Note: the PDK is modified. The flow below ran on ASAP7 with modified .lib files, in which the cells' delays, pin capacitances and power were randomly rescaled. The results are therefore not those of the original ASAP7. The other PDK files (.lef, .gds, wire RC) are unchanged.

[src/rtl/jtpopeye_dma.sv]
// Bus-master DMA: on each VB rising edge, grabs the Z80 bus and copies LEN bytes of object RAM into the object buffer.
// All state advances on cen only; obj_we/done are gated with cen so they last exactly one cen.
module jtpopeye_dma #(
    parameter int         LEN     = 768,
    parameter logic [9:0] START   = 10'h000,
    parameter int         TIMEOUT = 255
) (
    input  logic       clk,
    input  logic       rst_n,
    input  logic       cen,
    input  logic       VB,
    output logic       busrq_n,
    input  logic       busak_n,
    output logic       dma_cs,
    output logic [9:0] AD_DMA,
    input  logic [7:0] DD_DMA,
    output logic       obj_we,
    output logic [9:0] obj_addr,
    output logic [7:0] obj_data,
    output logic       busy,
    output logic       done,
    output logic       err
);

    typedef enum logic [2:0] {IDLE, REQ, XFER, FLUSH, RELEASE} state_t;

    localparam logic [10:0] LAST    = 11'(LEN - 1);
    localparam logic [15:0] TO_LAST = 16'(TIMEOUT - 1);

    state_t      state_q, state_d;
    logic        vb_q;
    logic        busrq_q, busrq_d;
    logic        cs_q, cs_d;
    logic [9:0]  ad_q, ad_d;
    logic [10:0] idx_q, idx_d;
    logic [15:0] wcnt_q, wcnt_d;
    logic        we_q, we_d;
    logic [9:0]  oaddr_q, oaddr_d;
    logic [7:0]  odata_q, odata_d;
    logic        busy_q, busy_d;
    logic        done_q, done_d;
    logic        err_q, err_d;
    logic        vb_rise;

    assign vb_rise = VB & ~vb_q;

    always_comb begin
        state_d = state_q;
        busrq_d = busrq_q;
        cs_d    = cs_q;
        ad_d    = ad_q;
        idx_d   = idx_q;
        wcnt_d  = wcnt_q;
        we_d    = 1'b0;
        oaddr_d = oaddr_q;
        odata_d = odata_q;
        busy_d  = busy_q;
        done_d  = 1'b0;
        err_d   = err_q;
        case (state_q)
            IDLE: begin
                if (vb_rise) begin
                    state_d = REQ;
                    busrq_d = 1'b0;
                    busy_d  = 1'b1;
                    wcnt_d  = '0;
                end
            end
            REQ: begin
                if (!busak_n) begin
                    state_d = XFER;
                    cs_d    = 1'b1;
                    ad_d    = START;
                    idx_d   = '0;
                end else if (wcnt_q == TO_LAST) begin
                    state_d = IDLE;
                    busrq_d = 1'b1;
                    busy_d  = 1'b0;
                    err_d   = 1'b1;
                end else begin
                    wcnt_d = wcnt_q + 16'd1;
                end
            end
            XFER, FLUSH: begin
                if (busak_n) begin
                    // CPU took the bus back: drop everything, suppress this write
                    state_d = IDLE;
                    busrq_d = 1'b1;
                    cs_d    = 1'b0;
                    busy_d  = 1'b0;
                    err_d   = 1'b1;
                end else if (state_q == XFER) begin
                    // RAM data lags the address by one cen, so writes trail by one index
                    ad_d  = ad_q + 10'd1;
                    idx_d = idx_q + 11'd1;
                    if (idx_q != 11'd0) begin
                        we_d    = 1'b1;
                        oaddr_d = 10'(idx_q - 11'd1);
                        odata_d = DD_DMA;
                    end
                    if (idx_q == LAST) state_d = FLUSH;
                end else begin
                    we_d    = 1'b1;
                    oaddr_d = 10'(LAST);
                    odata_d = DD_DMA;
                    cs_d    = 1'b0;
                    state_d = RELEASE;
                end
            end
            RELEASE: begin
                state_d = IDLE;
                busrq_d = 1'b1;
                busy_d  = 1'b0;
                done_d  = 1'b1;
            end
            default: state_d = IDLE;
        endcase
    end

    always_ff @(posedge clk or negedge rst_n) begin
        if (!rst_n) begin
            state_q <= IDLE;
            vb_q    <= 1'b0;
            busrq_q <= 1'b1;
            cs_q    <= 1'b0;
            ad_q    <= '0;
            idx_q   <= '0;
            wcnt_q  <= '0;
            we_q    <= 1'b0;
            oaddr_q <= '0;
            odata_q <= '0;
            busy_q  <= 1'b0;
            done_q  <= 1'b0;
            err_q   <= 1'b0;
        end else if (cen) begin
            state_q <= state_d;
            vb_q    <= VB;
            busrq_q <= busrq_d;
            cs_q    <= cs_d;
            ad_q    <= ad_d;
            idx_q   <= idx_d;
            wcnt_q  <= wcnt_d;
            we_q    <= we_d;
            oaddr_q <= oaddr_d;
            odata_q <= odata_d;
            busy_q  <= busy_d;
            done_q  <= done_d;
            err_q   <= err_d;
        end
    end

    assign busrq_n  = busrq_q;
    assign dma_cs   = cs_q;
    assign AD_DMA   = ad_q;
    assign obj_we   = we_q & cen;
    assign obj_addr = oaddr_q;
    assign obj_data = odata_q;
    assign busy     = busy_q;
    assign done     = done_q & cen;
    assign err      = err_q;

endmodule

[config.mk]
export PLATFORM = asap7
export DESIGN_NAME = jtpopeye_dma
export DESIGN_NICKNAME = d
export VERILOG_FILES = /design/src/rtl/jtpopeye_dma.sv
export SDC_FILE = /design/constraint.sdc
export NUM_CORES = 1
export LEC_CHECK = 0
export BUFFER_PORTS_ARGS = -buffer_cell BUFx2_ASAP7_75t_R
export CORE_MARGIN = 1.2
export CORE_UTILIZATION = 63
export CORNER = WC
export CTS_CLUSTER_DIAMETER = 25
export CTS_CLUSTER_SIZE = 8
export DETAILED_ROUTE_END_ITERATION = 10
export GPL_TIMING_DRIVEN = 0
export PLACE_DENSITY_LB_ADDON = 0.3
export SYNTH_ARGS = -nofsm -noshare
export SYNTH_HDL_FRONTEND = slang
export SYNTH_SLANG_ARGS = --single-unit
export WC_NLDM_LIB_FILES = /design/modified/asap7sc7p5t_AO_RVT_SS_nldm_211120.lib /design/modified/asap7sc7p5t_INVBUF_RVT_SS_nldm_220122.lib /design/modified/asap7sc7p5t_OA_RVT_SS_nldm_211120.lib /design/modified/asap7sc7p5t_SIMPLE_RVT_SS_nldm_211120.lib /design/modified/asap7sc7p5t_SEQ_RVT_SS_nldm_220123.lib
[constraint.sdc]
# times in ps, capacitances in fF
create_clock -name clk -period 1030 [get_ports clk]
set_input_delay 103 -clock clk [delete_from_list [all_inputs] [get_ports clk]]
set_output_delay 103 -clock clk [all_outputs]
set_load 5 [all_outputs]
[asap7_excerpts/config.mk]
# Some lines of asap7/config.mk
# The design's config.mk overrides what is set with ?=.
export DONT_USE_CELLS          = *x1p*_ASAP7* *xp*_ASAP7*
export DONT_USE_CELLS          += SDF* ICG*
export IO_PLACER_H             ?= M4
export IO_PLACER_V             ?= M5
export MIN_ROUTING_LAYER       ?= M2
export MIN_CLK_ROUTING_LAYER   ?= M4
export MAX_ROUTING_LAYER       ?= M7
[asap7_excerpts/tech.lef]
# Some lines of asap7/lef/asap7_tech_1x_201209.lef
LAYER M1
  TYPE ROUTING ;
  DIRECTION VERTICAL ;
  PITCH 0.036 ;
  WIDTH 0.018 ;
END M1
LAYER M2
  TYPE ROUTING ;
  DIRECTION HORIZONTAL ;
  WIDTH 0.018 ;
  PITCH 0.045 0.036 ;
END M2
LAYER M3
  TYPE ROUTING ;
  DIRECTION VERTICAL ;
  PITCH 0.036 ;
  WIDTH 0.018 ;
END M3
LAYER M4
  TYPE ROUTING ;
  DIRECTION HORIZONTAL ;
  PITCH 0.048 ;
  WIDTH 0.024 ;
END M4
LAYER M5
  TYPE ROUTING ;
  DIRECTION VERTICAL ;
  PITCH 0.048 ;
  WIDTH 0.024 ;
END M5
LAYER M6
  TYPE ROUTING ;
  DIRECTION HORIZONTAL ;
  PITCH 0.064 ;
  WIDTH 0.032 ;
END M6
LAYER M7
  TYPE ROUTING ;
  DIRECTION VERTICAL ;
  PITCH 0.064 ;
  WIDTH 0.032 ;
  TYPE ROUTING ;
  DIRECTION VERTICAL ;
END M7
# Some lines of asap7/lef/asap7sc7p5t_28_R_1x_220121a.lef
SITE asap7sc7p5t
  CLASS CORE ;
  SIZE 0.054 BY 0.270 ;
END asap7sc7p5t
[asap7_excerpts/setRC.tcl]
# Some lines of asap7/setRC.tcl
# Resistance in kohm and capacitance in fF, per um of wire. Final timing uses extracted values instead.
set_layer_rc -layer M2 -resistance 4.62311E-02 -capacitance 1.84542E-01
set_layer_rc -layer M3 -resistance 3.63251E-02 -capacitance 1.53955E-01
set_layer_rc -layer M4 -resistance 2.03083E-02 -capacitance 1.89434E-01
set_layer_rc -layer M5 -resistance 1.93005E-02 -capacitance 1.71593E-01
set_layer_rc -layer M6 -resistance 1.18619E-02 -capacitance 1.76146E-01
set_layer_rc -layer M7 -resistance 1.25311E-02 -capacitance 1.47030E-01
set_wire_rc -signal -resistance 3.23151E-02 -capacitance 1.73323E-01
set_wire_rc -clock -resistance 5.13971E-02 -capacitance 1.44549E-01
[asap7_excerpts/modified/cells.lib]
/* modified .lib (not the original values) */
/* Excerpt of the modified library that the flow read. Cells: for some kinds of gate, the type with
   the most instances after synthesis of the first run. Some cells of the worst setup path after
   layout of the first run are included. Delay tables are given for some arcs of that path, cut to
   the rows and columns near its slews and loads. Where several tables fit an arc's edges, the
   slowest sets its delay; tables that set no delay on this path are left out. Further tables are
   examples, with their first few index points only. Units and nominal conditions, the same in each
   file, are given once. Other cells, attributes and tables are omitted. */
/* /design/modified/asap7sc7p5t_AO_RVT_SS_nldm_211120.lib (modified) */
library (asap7sc7p5t_AO_RVT_SS_nldm_211120) {
  delay_model : table_lookup;
  capacitive_load_unit (1,ff);
  leakage_power_unit : "1pW";
  time_unit : "1ps";
  voltage_unit : "1V";
  nom_voltage : 0.63;
  lu_table_template (delay_template_7x7_x1) {
    variable_1 : input_net_transition;
    variable_2 : total_output_net_capacitance;
  }
  power_lut_template (power_template_7x7_x1) {
    variable_1 : input_transition_time;
    variable_2 : total_output_net_capacitance;
  }
  cell (AO21x1_ASAP7_75t_R) {
    area : 0.08748;
    leakage_power () {
      value : 3223.05;
    }
    pin (Y) {
      direction : output;
      function : "(A1 * A2) + (B)";
      timing () {
        related_pin : "A1";
        timing_sense : positive_unate;
        timing_type : combinational;
        cell_rise (delay_template_7x7_x1) {
          index_1 ("5, 10");
          index_2 ("0.72, 1.44, 2.88");
          values ( \
            "25.7569, 31.2378, 41.3358", \
            "27.075, 32.5591, 42.6556" \
          );
        }
      }
      internal_power () {
        related_pin : "B";
        when : "(!A1 * !A2)";
        rise_power (power_template_7x7_x1) {
          index_1 ("5, 10, 20");
          index_2 ("0.72, 1.44, 2.88");
          values ( \
            "0.0685309, 0.0707791, 0.0724972", \
            "0.0665458, 0.068881, 0.0707614", \
            "0.062896, 0.0649621, 0.0673016" \
          );
        }
      }
    }
    pin (A1) {
      direction : input;
      capacitance : 0.627697;
    }
    pin (A2) {
      direction : input;
      capacitance : 0.644467;
    }
    pin (B) {
      direction : input;
      capacitance : 0.645552;
    }
  }
}
/* /design/modified/asap7sc7p5t_INVBUF_RVT_SS_nldm_220122.lib (modified) */
library (asap7sc7p5t_INVBUF_RVT_SS_nldm_211120) {
  lu_table_template (delay_template_7x7_x1) {
    variable_1 : input_net_transition;
    variable_2 : total_output_net_capacitance;
  }
  cell (BUFx2_ASAP7_75t_R) {
    area : 0.0729;
    leakage_power () {
      value : 2281.94;
    }
    pin (Y) {
      direction : output;
      function : "A";
      timing () {
        related_pin : "A";
        timing_sense : positive_unate;
        timing_type : combinational;
        cell_rise (delay_template_7x7_x1) {
          index_1 ("5, 10");
          index_2 ("1.44, 2.88");
          values ( \
            "21.7223, 26.4373", \
            "23.4107, 28.1468" \
          );
        }
      }
    }
    pin (A) {
      direction : input;
      capacitance : 0.54702;
    }
  }
  cell (INVx1_ASAP7_75t_R) {
    area : 0.04374;
    leakage_power () {
      value : 1046.59;
    }
    pin (Y) {
      direction : output;
      function : "!A";
      timing () {
        related_pin : "A";
        timing_sense : negative_unate;
        timing_type : combinational;
        cell_rise (delay_template_7x7_x1) {
          index_1 ("5, 10");
          index_2 ("0.72, 1.44");
          values ( \
            "12.42, 18.2791", \
            "14.6319, 20.5314" \
          );
        }
      }
    }
    pin (A) {
      direction : input;
      capacitance : 0.625067;
    }
  }
}
/* /design/modified/asap7sc7p5t_OA_RVT_SS_nldm_211120.lib (modified) */
library (asap7sc7p5t_OA_RVT_SS_nldm_211120) {
  lu_table_template (delay_template_7x7_x1) {
    variable_1 : input_net_transition;
    variable_2 : total_output_net_capacitance;
  }
  cell (OA21x2_ASAP7_75t_R) {
    area : 0.10206;
    leakage_power () {
      value : 2495.68;
    }
    pin (Y) {
      direction : output;
      function : "(A1 * B) + (A2 * B)";
      timing () {
        related_pin : "A1";
        timing_sense : positive_unate;
        timing_type : combinational;
        cell_rise (delay_template_7x7_x1) {
          index_1 ("5, 10");
          index_2 ("1.44, 2.88, 5.76");
          values ( \
            "41.6723, 49.6793, 63.6547", \
            "43.7852, 51.8033, 65.7832" \
          );
        }
      }
    }
    pin (A1) {
      direction : input;
      capacitance : 0.615606;
    }
    pin (A2) {
      direction : input;
      capacitance : 0.651509;
    }
    pin (B) {
      direction : input;
      capacitance : 0.63793;
    }
  }
}
/* /design/modified/asap7sc7p5t_SIMPLE_RVT_SS_nldm_211120.lib (modified) */
library (asap7sc7p5t_SIMPLE_RVT_SS_nldm_211120) {
  lu_table_template (delay_template_7x7_x1) {
    variable_1 : input_net_transition;
    variable_2 : total_output_net_capacitance;
  }
  power_lut_template (power_template_7x7_x1) {
    variable_1 : input_transition_time;
    variable_2 : total_output_net_capacitance;
  }
  cell (AND2x4_ASAP7_75t_R) {
    area : 0.1458;
    pin (Y) {
      direction : output;
      function : "(A * B)";
      timing () {
        related_pin : "B";
        timing_sense : positive_unate;
        timing_type : combinational;
        cell_rise (delay_template_7x7_x1) {
          index_1 ("20, 40");
          index_2 ("2.88, 5.76, 11.52");
          values ( \
            "27.5857, 32.4609, 41.1346", \
            "32.9456, 37.8113, 46.4763" \
          );
        }
      }
    }
    pin (A) {
      direction : input;
      capacitance : 0.886116;
    }
    pin (B) {
      direction : input;
      capacitance : 0.850832;
    }
  }
  cell (AND3x1_ASAP7_75t_R) {
    area : 0.08748;
    leakage_power () {
      value : 3106.07;
    }
    pin (Y) {
      direction : output;
      function : "(A * B * C)";
      internal_power () {
        related_pin : "C";
        rise_power (power_template_7x7_x1) {
          index_1 ("5, 10");
          index_2 ("0.72, 1.44");
          values ( \
            "0.0605783, 0.0628294", \
            "0.0591325, 0.0613336" \
          );
        }
      }
    }
    pin (A) {
      direction : input;
      capacitance : 0.510261;
    }
    pin (B) {
      direction : input;
      capacitance : 0.475354;
    }
    pin (C) {
      direction : input;
      capacitance : 0.474619;
    }
  }
  cell (NAND2x1_ASAP7_75t_R) {
    area : 0.08748;
    leakage_power () {
      value : 1642.04;
    }
    pin (Y) {
      direction : output;
      function : "(!A) + (!B)";
      timing () {
        related_pin : "A";
        timing_sense : negative_unate;
        timing_type : combinational;
        cell_rise (delay_template_7x7_x1) {
          index_1 ("5, 10, 20");
          index_2 ("0.72, 1.44");
          values ( \
            "15.5491, 20.4795", \
            "17.257, 22.2298", \
            "20.9319, 25.8744" \
          );
        }
      }
    }
    pin (A) {
      direction : input;
      capacitance : 1.15612;
    }
    pin (B) {
      direction : input;
      capacitance : 1.15556;
    }
  }
  cell (NOR2x1_ASAP7_75t_R) {
    area : 0.08748;
    leakage_power () {
      value : 1595.99;
    }
    pin (Y) {
      direction : output;
      function : "(!A * !B)";
      timing () {
        related_pin : "A";
        timing_sense : negative_unate;
        timing_type : combinational;
        cell_rise (delay_template_7x7_x1) {
          index_1 ("5, 10");
          index_2 ("0.72, 1.44");
          values ( \
            "14.5025, 19.3386", \
            "16.1999, 21.0719" \
          );
        }
      }
    }
    pin (A) {
      direction : input;
      capacitance : 0.864989;
    }
    pin (B) {
      direction : input;
      capacitance : 0.879202;
    }
  }
  cell (OR2x2_ASAP7_75t_R) {
    area : 0.08748;
    pin (Y) {
      direction : output;
      function : "(A) + (B)";
      timing () {
        related_pin : "B";
        timing_sense : positive_unate;
        timing_type : combinational;
        cell_fall (delay_template_7x7_x1) {
          index_1 ("40, 80, 160");
          index_2 ("2.88, 5.76, 11.52");
          values ( \
            "48.2199, 56.4431, 70.8472", \
            "57.9424, 66.4353, 81.0069", \
            "70.7916, 79.5534, 94.4773" \
          );
        }
      }
    }
    pin (A) {
      direction : input;
      capacitance : 0.614944;
    }
    pin (B) {
      direction : input;
      capacitance : 0.632867;
    }
  }
  cell (OR4x1_ASAP7_75t_R) {
    area : 0.10206;
    leakage_power () {
      value : 2117.55;
    }
    pin (Y) {
      direction : output;
      function : "(A) + (B) + (C) + (D)";
    }
    pin (A) {
      direction : input;
      capacitance : 0.720184;
    }
    pin (B) {
      direction : input;
      capacitance : 0.662844;
    }
    pin (C) {
      direction : input;
      capacitance : 0.657609;
    }
    pin (D) {
      direction : input;
      capacitance : 0.68243;
    }
  }
  cell (OR5x1_ASAP7_75t_R) {
    area : 0.11664;
    pin (Y) {
      direction : output;
      function : "(A) + (B) + (C) + (D) + (E)";
      timing () {
        related_pin : "E";
        timing_sense : positive_unate;
        timing_type : combinational;
        cell_fall (delay_template_7x7_x1) {
          index_1 ("10, 20, 40, 80");
          index_2 ("0.72, 1.44, 2.88");
          values ( \
            "68.9299, 75.7401, 86.4911", \
            "70.7649, 77.5629, 88.2921", \
            "73.7248, 80.5193, 91.2769", \
            "78.6938, 85.4626, 96.1757" \
          );
        }
      }
    }
    pin (A) {
      direction : input;
      capacitance : 0.627975;
    }
    pin (B) {
      direction : input;
      capacitance : 0.565161;
    }
    pin (C) {
      direction : input;
      capacitance : 0.563152;
    }
    pin (D) {
      direction : input;
      capacitance : 0.564816;
    }
    pin (E) {
      direction : input;
      capacitance : 0.613171;
    }
  }
  cell (TIEHIx1_ASAP7_75t_R) {
    area : 0.04374;
    leakage_power () {
      value : 1.42194;
    }
    pin (H) {
      direction : output;
      function : "1";
    }
  }
  cell (XNOR2x2_ASAP7_75t_R) {
    area : 0.16038;
    leakage_power () {
      value : 3935.95;
    }
    pin (Y) {
      direction : output;
      function : "(A * B) + (!A * !B)";
    }
    pin (A) {
      direction : input;
      capacitance : 1.19991;
    }
    pin (B) {
      direction : input;
      capacitance : 1.14219;
    }
  }
  cell (XOR2x2_ASAP7_75t_R) {
    area : 0.16038;
    pin (Y) {
      direction : output;
      function : "(A * !B) + (!A * B)";
      timing () {
        related_pin : "B";
        timing_sense : negative_unate;
        timing_type : combinational;
        when : "A";
        cell_rise (delay_template_7x7_x1) {
          index_1 ("20, 40");
          index_2 ("1.44, 2.88, 5.76");
          values ( \
            "63.4171, 70.537, 82.7937", \
            "71.3206, 78.4209, 90.698" \
          );
        }
      }
    }
    pin (A) {
      direction : input;
      capacitance : 1.12685;
    }
    pin (B) {
      direction : input;
      capacitance : 1.19854;
    }
  }
}
/* /design/modified/asap7sc7p5t_SEQ_RVT_SS_nldm_220123.lib (modified) */
library (asap7sc7p5t_SEQ_RVT_SS_nldm_220123) {
  lu_table_template (delay_template_7x7) {
    variable_1 : input_net_transition;
    variable_2 : total_output_net_capacitance;
  }
  power_lut_template (passive_power_template_7x1) {
    variable_1 : input_transition_time;
  }
  cell (DFFASRHQNx1_ASAP7_75t_R) {
    area : 0.37908;
    leakage_power () {
      value : 6927.59;
    }
    pin (QN) {
      direction : output;
      function : "IQN";
      timing () {
        related_pin : "CLK";
        timing_sense : non_unate;
        timing_type : rising_edge;
        cell_fall (delay_template_7x7) {
          index_1 ("20, 40, 80, 160");
          index_2 ("1.44, 2.88, 5.76");
          values ( \
            "105.705, 121.471, 144.276", \
            "113.369, 129.145, 151.935", \
            "125.636, 141.414, 164.227", \
            "143.025, 158.797, 181.613" \
          );
        }
      }
    }
    pin (CLK) {
      direction : input;
      capacitance : 0.590216;
      internal_power () {
        when : "(!D * !RESETN * !SETN * !QN)";
        rise_power (passive_power_template_7x1) {
          index_1 ("5, 10, 20");
          values ( \
            "0.154956, 0.153808, 0.15199" \
          );
        }
      }
    }
    pin (D) {
      direction : input;
      capacitance : 0.717823;
    }
    pin (RESETN) {
      direction : input;
      capacitance : 0.957474;
    }
    pin (SETN) {
      direction : input;
      capacitance : 1.39592;
    }
    ff (IQN,IQNN) {
      clear : "!SETN";
      clocked_on : "CLK";
      next_state : "!D";
      preset : "!RESETN";
    }
  }
}
# results with the modified .lib
* The excerpt's cells in the synthesized netlist of the first run *
instances and area
  library cell      count  area of all instances (um^2)
  DFFASRHQNx1       65     24.640
  INVx1             46     2.012
  AND3x1            28     2.449
  AO21x1            26     2.274
  NAND2x1           18     1.575
  OR4x1             17     1.735
  XNOR2x2           14     2.245
  OR2x2             13     1.137
  OA21x2            12     1.225
  BUFx2             9      0.656
  NOR2x1            8      0.700
  OR5x1             5      0.583
  XOR2x2            4      0.642
  AND2x4            1      0.146
  TIEHIx1           1      0.044
  other types (18)  97     10.250
  all cells         364    52.313

* Cell delays on the worst setup path of the routed design of the first run *
Loads are pin plus wire capacitance. Wire resistance can move a delay away from a plain table lookup.

start of the path
  path type = reg-to-reg
  launch clock arrival = 94.4 ps

arc by arc
  library cell  timing arc  edges       input wire delay (ps)  input slew (ps)  load capacitance (fF)  cell delay (ps)  output arrival (ps)
  DFFASRHQNx1   CLK->QN     rise->fall  0.0                    65.9             5.13                   154.4            248.8
  OR4x1         C->Y        fall->fall  0.7                    94.1             2.24                   78.9             328.5
  OR3x1         C->Y        fall->fall  0.1                    38.3             2.82                   61.1             389.7
  OR2x2         B->Y        fall->fall  0.2                    40.2             5.11                   54.3             444.3
  OR5x1         E->Y        fall->fall  0.4                    37.5             1.92                   83.7             528.4
  XOR2x2        B->Y        fall->rise  0.1                    38.9             0.94                   68.4             596.9
  AND2x4        B->Y        rise->rise  0.1                    20.7             0.78                   24.2             621.2

at the end point
  arrival time = 621.2 ps
  data required time = 1104.8 ps
  path slack = 483.5 ps

# results with the modified .lib
==> results of run 1 <==
-- registers in the layout, indices dropped and copies added (netlist names), 3 cells and up --
register  flops
obj_addr     10
idx_q        11
state_q       3
AD_DMA       10
obj_data      8
wcnt_q       16
-- metrics by stage --
step	cells	utilization [%]	total power, µW	setup WS [ps]
finish	557	78.3	284	484
detailed placement	540	75.7	243	493
global placement	538	75.0	240	496
CTS	557	78.3	284	486
floorplan	428	-	214	511
global route	557	78.3	294	476
-- synthesized netlist by cell type --
master	n
OR3x1	17
OAI21x1	10
AND2x4	1
BUFx2	9
AND2x2	26
NAND2x1	18
OA21x2	12
OA211x2	6
OR5x1	5
BUFx3	8
OR4x1	17
TIEHIx1	1
NOR2x1	8
INVx4	1
INVx2	1
AND4x1	6
XNOR2x2	14
XNOR2x1	1
NAND3x1	1
AO21x1	26
AOI21x1	5
INVx1	46
AND3x1	28
OAI22x1	2
AO31x2	1
XOR2x2	4
OA22x2	3
DFFASRHQNx1	65
NOR3x1	2
OR2x2	13
NAND2x2	1
AOI211x1	2
AND5x1	4
-- per-layer routing --
metal | wire [µm] | global-route usage, %
M2 | 324 | 20.1
M3 | 508 | 19.0
M4 | 94 | 2.83
M5 | 34 | 2.92
M6 | 0 | 0
M7 | 0 | 0
-- power groups by stage --
stage	clock (µW)	combinational [µW]	sequential, µW
floorplan	0	132	81.5
global placement	0	156	83.6
detailed placement	0	159	84.4
CTS	41.3	160	83.3
global route	43.2	166	84.9
finish	41.2	159	83.6
-- logic make-up after synthesis --
| group | synth area share [%] |
|---|---|
| other | 0.0836 |
| DFF | 47.1 |
| and+or+nand+nor | 26.4 |
| xor gates and xnor gates | 5.85 |
| AOI/OAI and AO/OA | 13.9 |
| buffers and inverters | 6.72 |
-- layout make-up --
type / count / area (µm²) / share of cell area, %
flip-flops and latches: 65 / 24.6 / 39.2
multi-input cells: 233 / 24.1 / 38.3
repair buffers: 47 / 3.88 / 6.16
tie cells: 65 / 2.84 / 4.52
inverters: 48 / 2.16 / 3.43
well taps: 66 / 1.92 / 3.06
plain buffers: 17 / 1.36 / 2.16
clock inverters: 7 / 1.34 / 2.13
clock buffers: 9 / 0.656 / 1.04
-- path summary, 6_finish.rpt --
kind	slack, ps	cells past startpoint	end	from
worst min register to register	99	1	busrq_n$_DFFE_PN1P_	busrq_n$_DFFE_PN1P_
worst max-delay path	484	6	idx_q[10]$_DFFE_PN0P_	idx_q[2]$_DFFE_PN0P_
max in group asynchronous	898	3	AD_DMA[5]$_DFFE_PN0P_	rst_n
worst max register to register	484	6	idx_q[10]$_DFFE_PN0P_	idx_q[2]$_DFFE_PN0P_
min in group clk	23	2	vb_q$_DFFE_PN0P_	VB
worst min-delay path	17	2	idx_q[1]$_DFFE_PN0P_	rst_n
-- layout by cell type (no fill, tap or decap), types with 14 or more instances in the layout --
cell,count
BUFx2,62
OR4x1,17
OR3x1,17
XNOR2x2,14
AND3x1,28
INVx1,46
NAND2x1,18
DFFASRHQNx1,65
AND2x2,26
TIEHIx1,65
AO21x1,26
-- critical path, cell delays in order, from the launching register on --
cell and delay [ps]:
DFFASRHQNx1 154, OR4x1 79, OR3x1 61, OR2x2 54, OR5x1 84, XOR2x2 68
AND2x4 24
==> results.py, run 1 <==
metrics = {
    "sta": {
        "worst_pin_slew_ps": 139,
        "holdWs_ps": 16.9,
        "min_period_over_period_pct": 53.1,
        "period_needed_ps": 546,
        "clock.fmax_mhz": 1830,
        "hold_viol": 0,
        "setup_viol": 0,
        "drv_slew": 0,
        "tns_ps": 0,
        "fin_skew_ps": 12.1,
        "rsz0062_at_grt": "false",
        "max_slew_margin_pct": 56.6,
    },
    "route": {
        "drtIter0Drc": 111,
        "remaining_drc_errors": 0,
        "antenna_left": 0,
        "wl_per_cell_um": 1.72,
        "num_vias": 3755,
        "firstDrtPassIters": 3,
        "drt-total-wl_um": 960,
        "viasPerCell": 6.74,
    },
    "placement": {
        "globalplace.congestion": 0.556,
        "io_buffers": 44,
        "dp_hpwl_um": 731,
        "post_dp_cell_area_um2": 60.8,
    },
    "clocking": {
        "cts_htree_levels": 3,
        "cts_root_buf": "BUFx2",
        "cts_tree": "done",
        "clockBufferDepth": 2,
        "clkTransAtPathRegs_ps": 66,
        "clock_sinks": 65,
        "holdBufCountCts": 1,
        "cts_setup_buffers": 0,
        "cts_made_buffers": 9,
        "clk_latency_ps": 96,
        "cts_resized": 0,
    },
    "floorplanning": {
        "rows": 33,
        "die_w_um": 11.5,
        "die_area_um2": 133,
        "initial_core_util_pct": 65.1,
        "dieHeight_um": 11.5,
        "ios": 47,
        "coreArea_um2": 80.4,
    },
    "final_layout": {
        "nets": 499,
        "area_delta_synth_final_pct": 20.3,
        "antennaDiodeCount": 0,
        "fin_area_um2": 62.9,
        "drive_above_1_share_pct": 33.2,
        "fillers": 408,
    },
    "grt": {
        "first_global_vias": 3441,
        "gr-total-overflow": 0,
        "track_usage_pct": 9.17,
        "grt_start_max_net_pins": 27,
        "grt_pass1_wl_um": 1610,
    },
    "worst_hold_path": {
        "hold_path_class": "input port to async pin",
    },
    "power_and_ir_drop": {
        "pwr-share-comb_pct": 56.1,
        "power_density_nw_per_um2": 4510,
        "clkPwrFrac_pct": 14.5,
        "internal_power_uw": 144,
        "swShare_pct": 49.1,
        "p_leak_uw": 0.982,
        "power.switching_uw": 140,
        "ir_drop_uv": 1410,
        "power_frac_seq_pct": 29.4,
    },
    "yosys": {
        "synth_seq_cells": 65,
        "ys_seq_area_share_pct": 47.1,
        "netlist_area_um2": 52.3,
        "synth.avg_cell_area_um2": 0.144,
        "synth_area_leaders": "DFFASRHQNx1, AND3x1, AND2x2",
        "ys_warn_count": 1,
        "synth_top_area_share_pct": 47.1,
        "yosys.area.top_type": "DFFASRHQNx1",
        "netlist-cell-type-count": 33,
        "synthCells": 364,
    },
    "setup_path": {
        "crit_fanout": 6,
        "crit_arrival_ps": 621,
        "required_ps": 1105,
        "cp-end-kind": "register",
        "cp-start-kind": "register",
        "path_class": "register to register",
    },
    "run_status": {
        "outcome": "finished clean",
    },
    "job": {
        "maxCapViolations": 0,
    },
}
No activity file was read; power rests on OpenSTA's default activity.
==> run 2, diff against run 1 <==
ABC_AREA = 1   (was default)
CORE_UTILIZATION = 60   (was 63)
clock period = 540 ps   (was 1030 ps; I/O delays follow)
# results with the modified .lib
==> run 2 against run 1 <==
- first-iteration DRC count shrank 35%
- die area is 16% higher
- sequential share of layout area shrank 5.3 points
- critical endpoint is now wcnt_q[7]$_DFFE_PN0P_
- via count rose by 17%
- area after synthesis grew 15%
==> results.py, run 2 <==
metrics = {
    "yosys": {
        "yosys_most_used_dff": "DFFASRHQNx1",
        "synth_seq_cells": 65,
        "ys_warn_count": 1,
        "synth_top_area_share_pct": 41.0,
        "synth.avg_cell_area_um2": 0.127,
        "netlist_area_um2": 60.1,
        "netlist_top_cells_count": "NOR2x1, INVx1, DFFASRHQNx1",
        "ys_seq_area_share_pct": 41.0,
        "synthCells": 472,
        "ys_async_sr_fraction_pct": 100,
        "netlist-cell-type-count": 32,
        "yosys.area.top_type": "DFFASRHQNx1",
        "yosysMostFrequentCell": "NOR2x1",
        "synth_area_leaders": "DFFASRHQNx1, NOR2x1, AND3x1",
    },
    "grt": {
        "track_usage_pct": 9.09,
        "grt_pass1_wl_um": 1850,
        "first_global_vias": 4173,
        "grt_start_max_net_pins": 26,
        "gr-total-overflow": 0,
    },
    "power_and_ir_drop": {
        "p_leak_uw": 1.26,
        "ir_drop_uv": 3150,
        "total_power_uw": 488,
        "power_density_nw_per_um2": 6700,
    },
    "clocking": {
        "clock_sinks": 65,
        "clkTransAtPathRegs_ps": 66,
        "cts_made_buffers": 9,
        "cts_resized": 0,
        "clk_latency_ps": 96,
        "cts_root_buf": "BUFx2",
        "cts_htree_levels": 3,
        "clockBufferDepth": 2,
        "cts_tree": "done",
    },
    "setup_path": {
        "path_class": "register to register",
        "cp-end-kind": "register",
        "required_ps": 604,
        "crit_fanout": 10,
        "cp-start-kind": "register",
        "crit_arrival_ps": 587,
    },
    "final_layout": {
        "reg_top3": "wcnt_q x16, idx_q x11",
        "final_common_cell": "NOR2x1",
        "antennaDiodeCount": 0,
        "drive_above_1_share_pct": 27.6,
        "fin_cells": 699,
        "area_delta_synth_final_pct": 21.2,
        "nets": 635,
        "largest_reg_flops": 16,
        "most-common-layout-cells": "NOR2x1, BUFx2, INVx1, DFFASRHQNx1, TIEHIx1",
        "top_register": "wcnt_q",
    },
    "sta": {
        "min_period_over_period_pct": 96.9,
        "drv_slew": 0,
        "clock.fmax_mhz": 1910,
        "max_slew_margin_pct": 48.0,
        "fin_skew_ps": 11.6,
        "period_needed_ps": 523,
        "tns_ps": 0,
        "worst_pin_slew_ps": 167,
        "rsz0062_at_grt": "false",
        "hold_viol": 0,
        "setup_viol": 0,
        "holdWs_ps": 13.7,
    },
    "route": {
        "drt-total-wl_um": 1100,
        "drtIter0Drc": 72,
        "viasPerCell": 6.26,
        "firstDrtPassIters": 2,
        "remaining_drc_errors": 0,
        "wl_per_cell_um": 1.57,
        "num_vias": 4376,
        "antenna_left": 0,
    },
    "floorplanning": {
        "die_area_um2": 154,
        "die_w_um": 12.4,
        "ios": 47,
        "initial_core_util_pct": 62.2,
        "coreArea_um2": 96.6,
        "dieHeight_um": 12.4,
        "rows": 36,
    },
    "placement": {
        "io_buffers": 46,
        "globalplace.congestion": 0.558,
        "dp_hpwl_um": 806,
        "dp_cells": 656,
    },
    "job": {
        "maxCapViolations": 0,
    },
    "worst_hold_path": {
        "hold_path_class": "input port to async pin",
    },
    "run_status": {
        "outcome": "finished clean",
    },
}
## run 2: changes by cell type after synthesis, sizes merged, moves of 12 or more
cell | before | now
XNOR2 | 15 | 0
AND3 | 28 | 50
OR4 | 17 | 0
AOI21 | 5 | 31
AND2 | 27 | 40
INV | 48 | 76
NAND2 | 19 | 31
NOR2 | 8 | 92
## run 2: cell type report
| class | instances | area [µm²] |
|---|---|---|
| multi-input combinational | 315 | 30.6 |
| sequential | 65 | 24.6 |
| fill | 510 | 23.8 |
| timing repair buffer | 75 | 5.98 |
| inverter | 76 | 3.43 |
| tie | 65 | 2.84 |
| tap | 72 | 2.10 |
| buffer | 15 | 1.39 |
| clock buffer | 10 | 1.09 |
| clock inverter | 6 | 0.758 |
## run 2: path summary, 6_finish.rpt
kind,startpoint,endpoint,slack (ps),cells after the start
min in group clk,DD_DMA[4],obj_data[4]$_DFFE_PN0P_,16,5
max in group asynchronous,rst_n,busrq_n$_DFFE_PN1P_,395,5
worst min-delay path,rst_n,obj_data[4]$_DFFE_PN0P_,14,5
worst max register to register,state_q[0]$_DFFE_PN0P_,wcnt_q[7]$_DFFE_PN0P_,17,9
worst min register to register,err$_DFFE_PN0P_,err$_DFFE_PN0P_,94,1
worst max-delay path,state_q[0]$_DFFE_PN0P_,wcnt_q[7]$_DFFE_PN0P_,17,9
## run 2: cell families after synthesis
logic type	after synthesis	synth area share [%]
AO/OA/AOI/OAI	68	12.8
flip-flops	65	41.0
other	1	0.0728
AND/OR/NAND/NOR	241	36.5
XOR/XNOR	6	1.60
buffers and inverters	91	8.01
## run 2: what timing repair did
action	in CTS	in global routing
setup endpoints to repair	0	8
hold buffers	19	3
hold endpoints to repair	28	3
setup buffers	0	5
## run 2: report_power, final
| part | switching, µW | internal (µW) |
|---|---|---|
| clock network | 55.1 | 35.3 |
| logic | 169 | 98.8 |
| registers | 27.6 | 101 |
## run 2: critical path: stages, from the launching register on
cell and delay [ps]:
DFFASRHQNx1 137, INVx2 43, AND3x1 44, BUFx6f 27, INVx4 20, AOI21x1 50
AOI21x1 57, BUFx3 59, NOR2x1 21, OR2x2 31
## run 2: per-layer routing
metal  vias to the layer above  global-route usage, %  share of wire (%)  wire length (µm)
M1                        1711                      -                  -                 -
M2                        2379                   20.8                 37               406
M7                           -                      0                  0                 0
M5                           0                   1.86                2.1                23
M6                           0                      0                  0                 0
M3                         254                   19.0                 50               549
M4                          32                   2.75                 11               116
## run 2: metrics by stage
step	util (%)	cell area, µm²	setup WS (ps)
after floorplan	-	62.9	59.5
after global placement	70.8	68.3	21.8
after detailed placement	71.4	69.0	19.6
after CTS	74.8	72.2	15.8
after global routing	75.4	72.8	0.466
final	75.4	72.8	16.8
==> run 3, diff against run 2 <==
GPL_ROUTABILITY_DRIVEN = 0   (was default)
RECOVER_POWER = 25   (was default)
# results with the modified .lib
==> run 3 against run 2 <==
- register-to-register slack about the same
- combinational power about the same
- highest routed layer unchanged
- sequential share of layout area increased by 0.24 points
- clock-buffer cell count unchanged
- wire length about the same
- die area unchanged
- largest cell class unchanged
- setup slack about the same
==> results.py, run 3 (synthesized netlist as in run 2, its figures left out) <==
metrics = {
    "job": {
        "maxCapViolations": 0,
    },
    "setup_path": {
        "cp-end-kind": "register",
        "setup.worst_path.start": "state_q[0]$_DFFE_PN0P_",
        "cpMaxStageDelayCell": "DFFASRHQNx1",
        "critPathMaxStageDelay_ps": 137,
        "crit_fanout": 10,
        "worstPathCellList": "INVx2 -> AND3x1 -> BUFx6f -> INVx4 -> AOI21x1 -> AOI21x1 -> BUFx3 -> NOR2x1 -> OR2x2",
        "required_ps": 604,
        "r2r_start": "state_q[0]$_DFFE_PN0P_",
        "cp-start-kind": "register",
        "crit_arrival_ps": 587,
        "path_class": "register to register",
        "cp_common_cell": "AOI21x1",
    },
    "placement": {
        "dp_hpwl_um": 806,
        "post-place-ws_ps": 19.6,
        "io_buffers": 46,
        "dp_cells": 656,
    },
    "route": {
        "firstDrtPassIters": 2,
        "num_vias": 4374,
        "drt-m2-wl_um": 406,
        "drtIter0Drc": 72,
        "m3_length_um": 549,
        "remaining_drc_errors": 0,
        "top_layer_used": "M5",
        "dr_wl_m4_um": 116,
        "viasPerCell": 6.26,
        "drt-total-wl_um": 1090,
        "antenna_left": 0,
        "wl_per_cell_um": 1.57,
    },
    "clocking": {
        "clockBufferDepth": 2,
        "clk_latency_ps": 96,
        "cts_htree_levels": 3,
        "clock_sinks": 65,
        "cts_tree": "done",
        "cts_made_buffers": 9,
        "cts_resized": 0,
        "clkTransAtPathRegs_ps": 66,
        "cts_root_buf": "BUFx2",
    },
    "sta": {
        "clock.fmax_mhz": 1910,
        "worst_pin_slew_ps": 200,
        "hold_viol": 0,
        "min_period_over_period_pct": 96.9,
        "period_needed_ps": 523,
        "fin_skew_ps": 11.6,
        "fin_ws_ps": 16.8,
        "rsz0062_at_grt": "false",
        "tns_ps": 0,
        "drv_slew": 0,
        "setup_viol": 0,
        "max_slew_margin_pct": 37.6,
    },
    "floorplanning": {
        "rows": 36,
        "initial_core_util_pct": 62.2,
        "die_w_um": 12.4,
        "die_area_um2": 154,
        "dieHeight_um": 12.4,
        "coreArea_um2": 96.6,
        "ios": 47,
    },
    "power_and_ir_drop": {
        "ir_drop_uv": 3150,
        "power_frac_seq_pct": 26.4,
        "power_density_nw_per_um2": 6730,
        "internal_power_uw": 234,
        "swShare_pct": 51.7,
        "power.switching_uw": 251,
        "clkPwrFrac_pct": 18.6,
        "pwr-share-comb_pct": 55.0,
        "p_leak_uw": 1.25,
    },
    "worst_hold_path": {
        "hold_path_class": "input port to register",
        "hold_start": "DD_DMA[4]",
    },
    "grt": {
        "gr-total-overflow": 0,
        "first_global_vias": 4173,
        "track_usage_pct": 9.09,
        "grt_pass1_wl_um": 1850,
        "grt_start_max_net_pins": 26,
    },
    "run_status": {
        "outcome": "finished clean",
    },
    "final_layout": {
        "nets": 635,
        "most-common-layout-cells": "NOR2x1, BUFx2, INVx1, DFFASRHQNx1, TIEHIx1",
        "antennaDiodeCount": 0,
        "reg_top3": "wcnt_q x16, idx_q x11",
        "fin_cells": 699,
        "area_delta_synth_final_pct": 20.3,
        "top_register": "wcnt_q",
        "drive_above_1_share_pct": 27.6,
        "largest_reg_flops": 16,
    },
}
run 3: changes by cell type in the layout (fill, tap and decap cells not counted):
cell,previous run,this run
BUFx2,88,91
BUFx16f,2,0
BUFx3,6,5
run 3: timing repair:
item / in CTS / in global routing
endpoints found under the hold margin: 28 / 3
endpoints found under the setup margin: 0 / 8
setup buffers: 0 / 5
hold buffers: 19 / 3
run 3: critical path: cells and delay by family (launching register included):
kind / cells / cell delay, ps
buffers and inverters: 4 / 148
AND/OR/NAND/NOR: 3 / 97
AO/OA/AOI/OAI: 2 / 107
flip-flops: 1 / 137
run 3: final timing paths:
path / slack, ps / end / depth (start not counted)
min in group asynchronous: 45 / wcnt_q[6]$_DFFE_PN0P_ / 5
max in group asynchronous: 300 / idx_q[6]$_DFFE_PN0P_ / 6
hold / removal: 16 / obj_data[4]$_DFFE_PN0P_ / 5
setup / recovery: 17 / wcnt_q[7]$_DFFE_PN0P_ / 9
setup reg to reg: 17 / wcnt_q[7]$_DFFE_PN0P_ / 9
hold reg to reg: 94 / err$_DFFE_PN0P_ / 1
run 3: through the flow:
stage | utilization, % | cell area, µm² | total power (µW) | hold slack (ps)
global route | 74.9 | 72.3 | 507 | 12.8
CTS | 74.8 | 72.2 | 484 | 0.982
floorplan | - | 62.9 | 341 | 6.44
finish | 74.9 | 72.3 | 487 | 16.0
global placement | 70.8 | 68.3 | 387 | 85.9
detailed placement | 71.4 | 69.0 | 392 | 68.1
run 3: area by class of cell:
| type | count | area, µm² |
|---|---|---|
| multi-input combinational | 315 | 30.6 |
| sequential | 65 | 24.6 |
| fill | 517 | 24.3 |
| timing repair buffer | 75 | 5.47 |
| inverter | 76 | 3.43 |
| tie | 65 | 2.84 |
| tap | 72 | 2.10 |
| buffer | 15 | 1.39 |
| clock buffer | 10 | 1.09 |
| clock inverter | 6 | 0.758 |
run 3: power groups by stage:
stage          combinational [µW]  sequential [µW]  clock, µW
2_1_floorplan                 213              128          0
3_3_place_gp                  256              131          0
3_5_place_dp                  260              132          0
4_1_cts                       264              129       90.5
5_1_grt                       281              131       94.4
6_report                      268              129       90.5
run 3: per-layer routing:
metal,GRT usage (%),vias to the layer above
M5,1.86,0
M7,0,-
M6,0,0
M4,2.75,32
M1,-,1711
M3,19.0,252
M2,20.8,2379
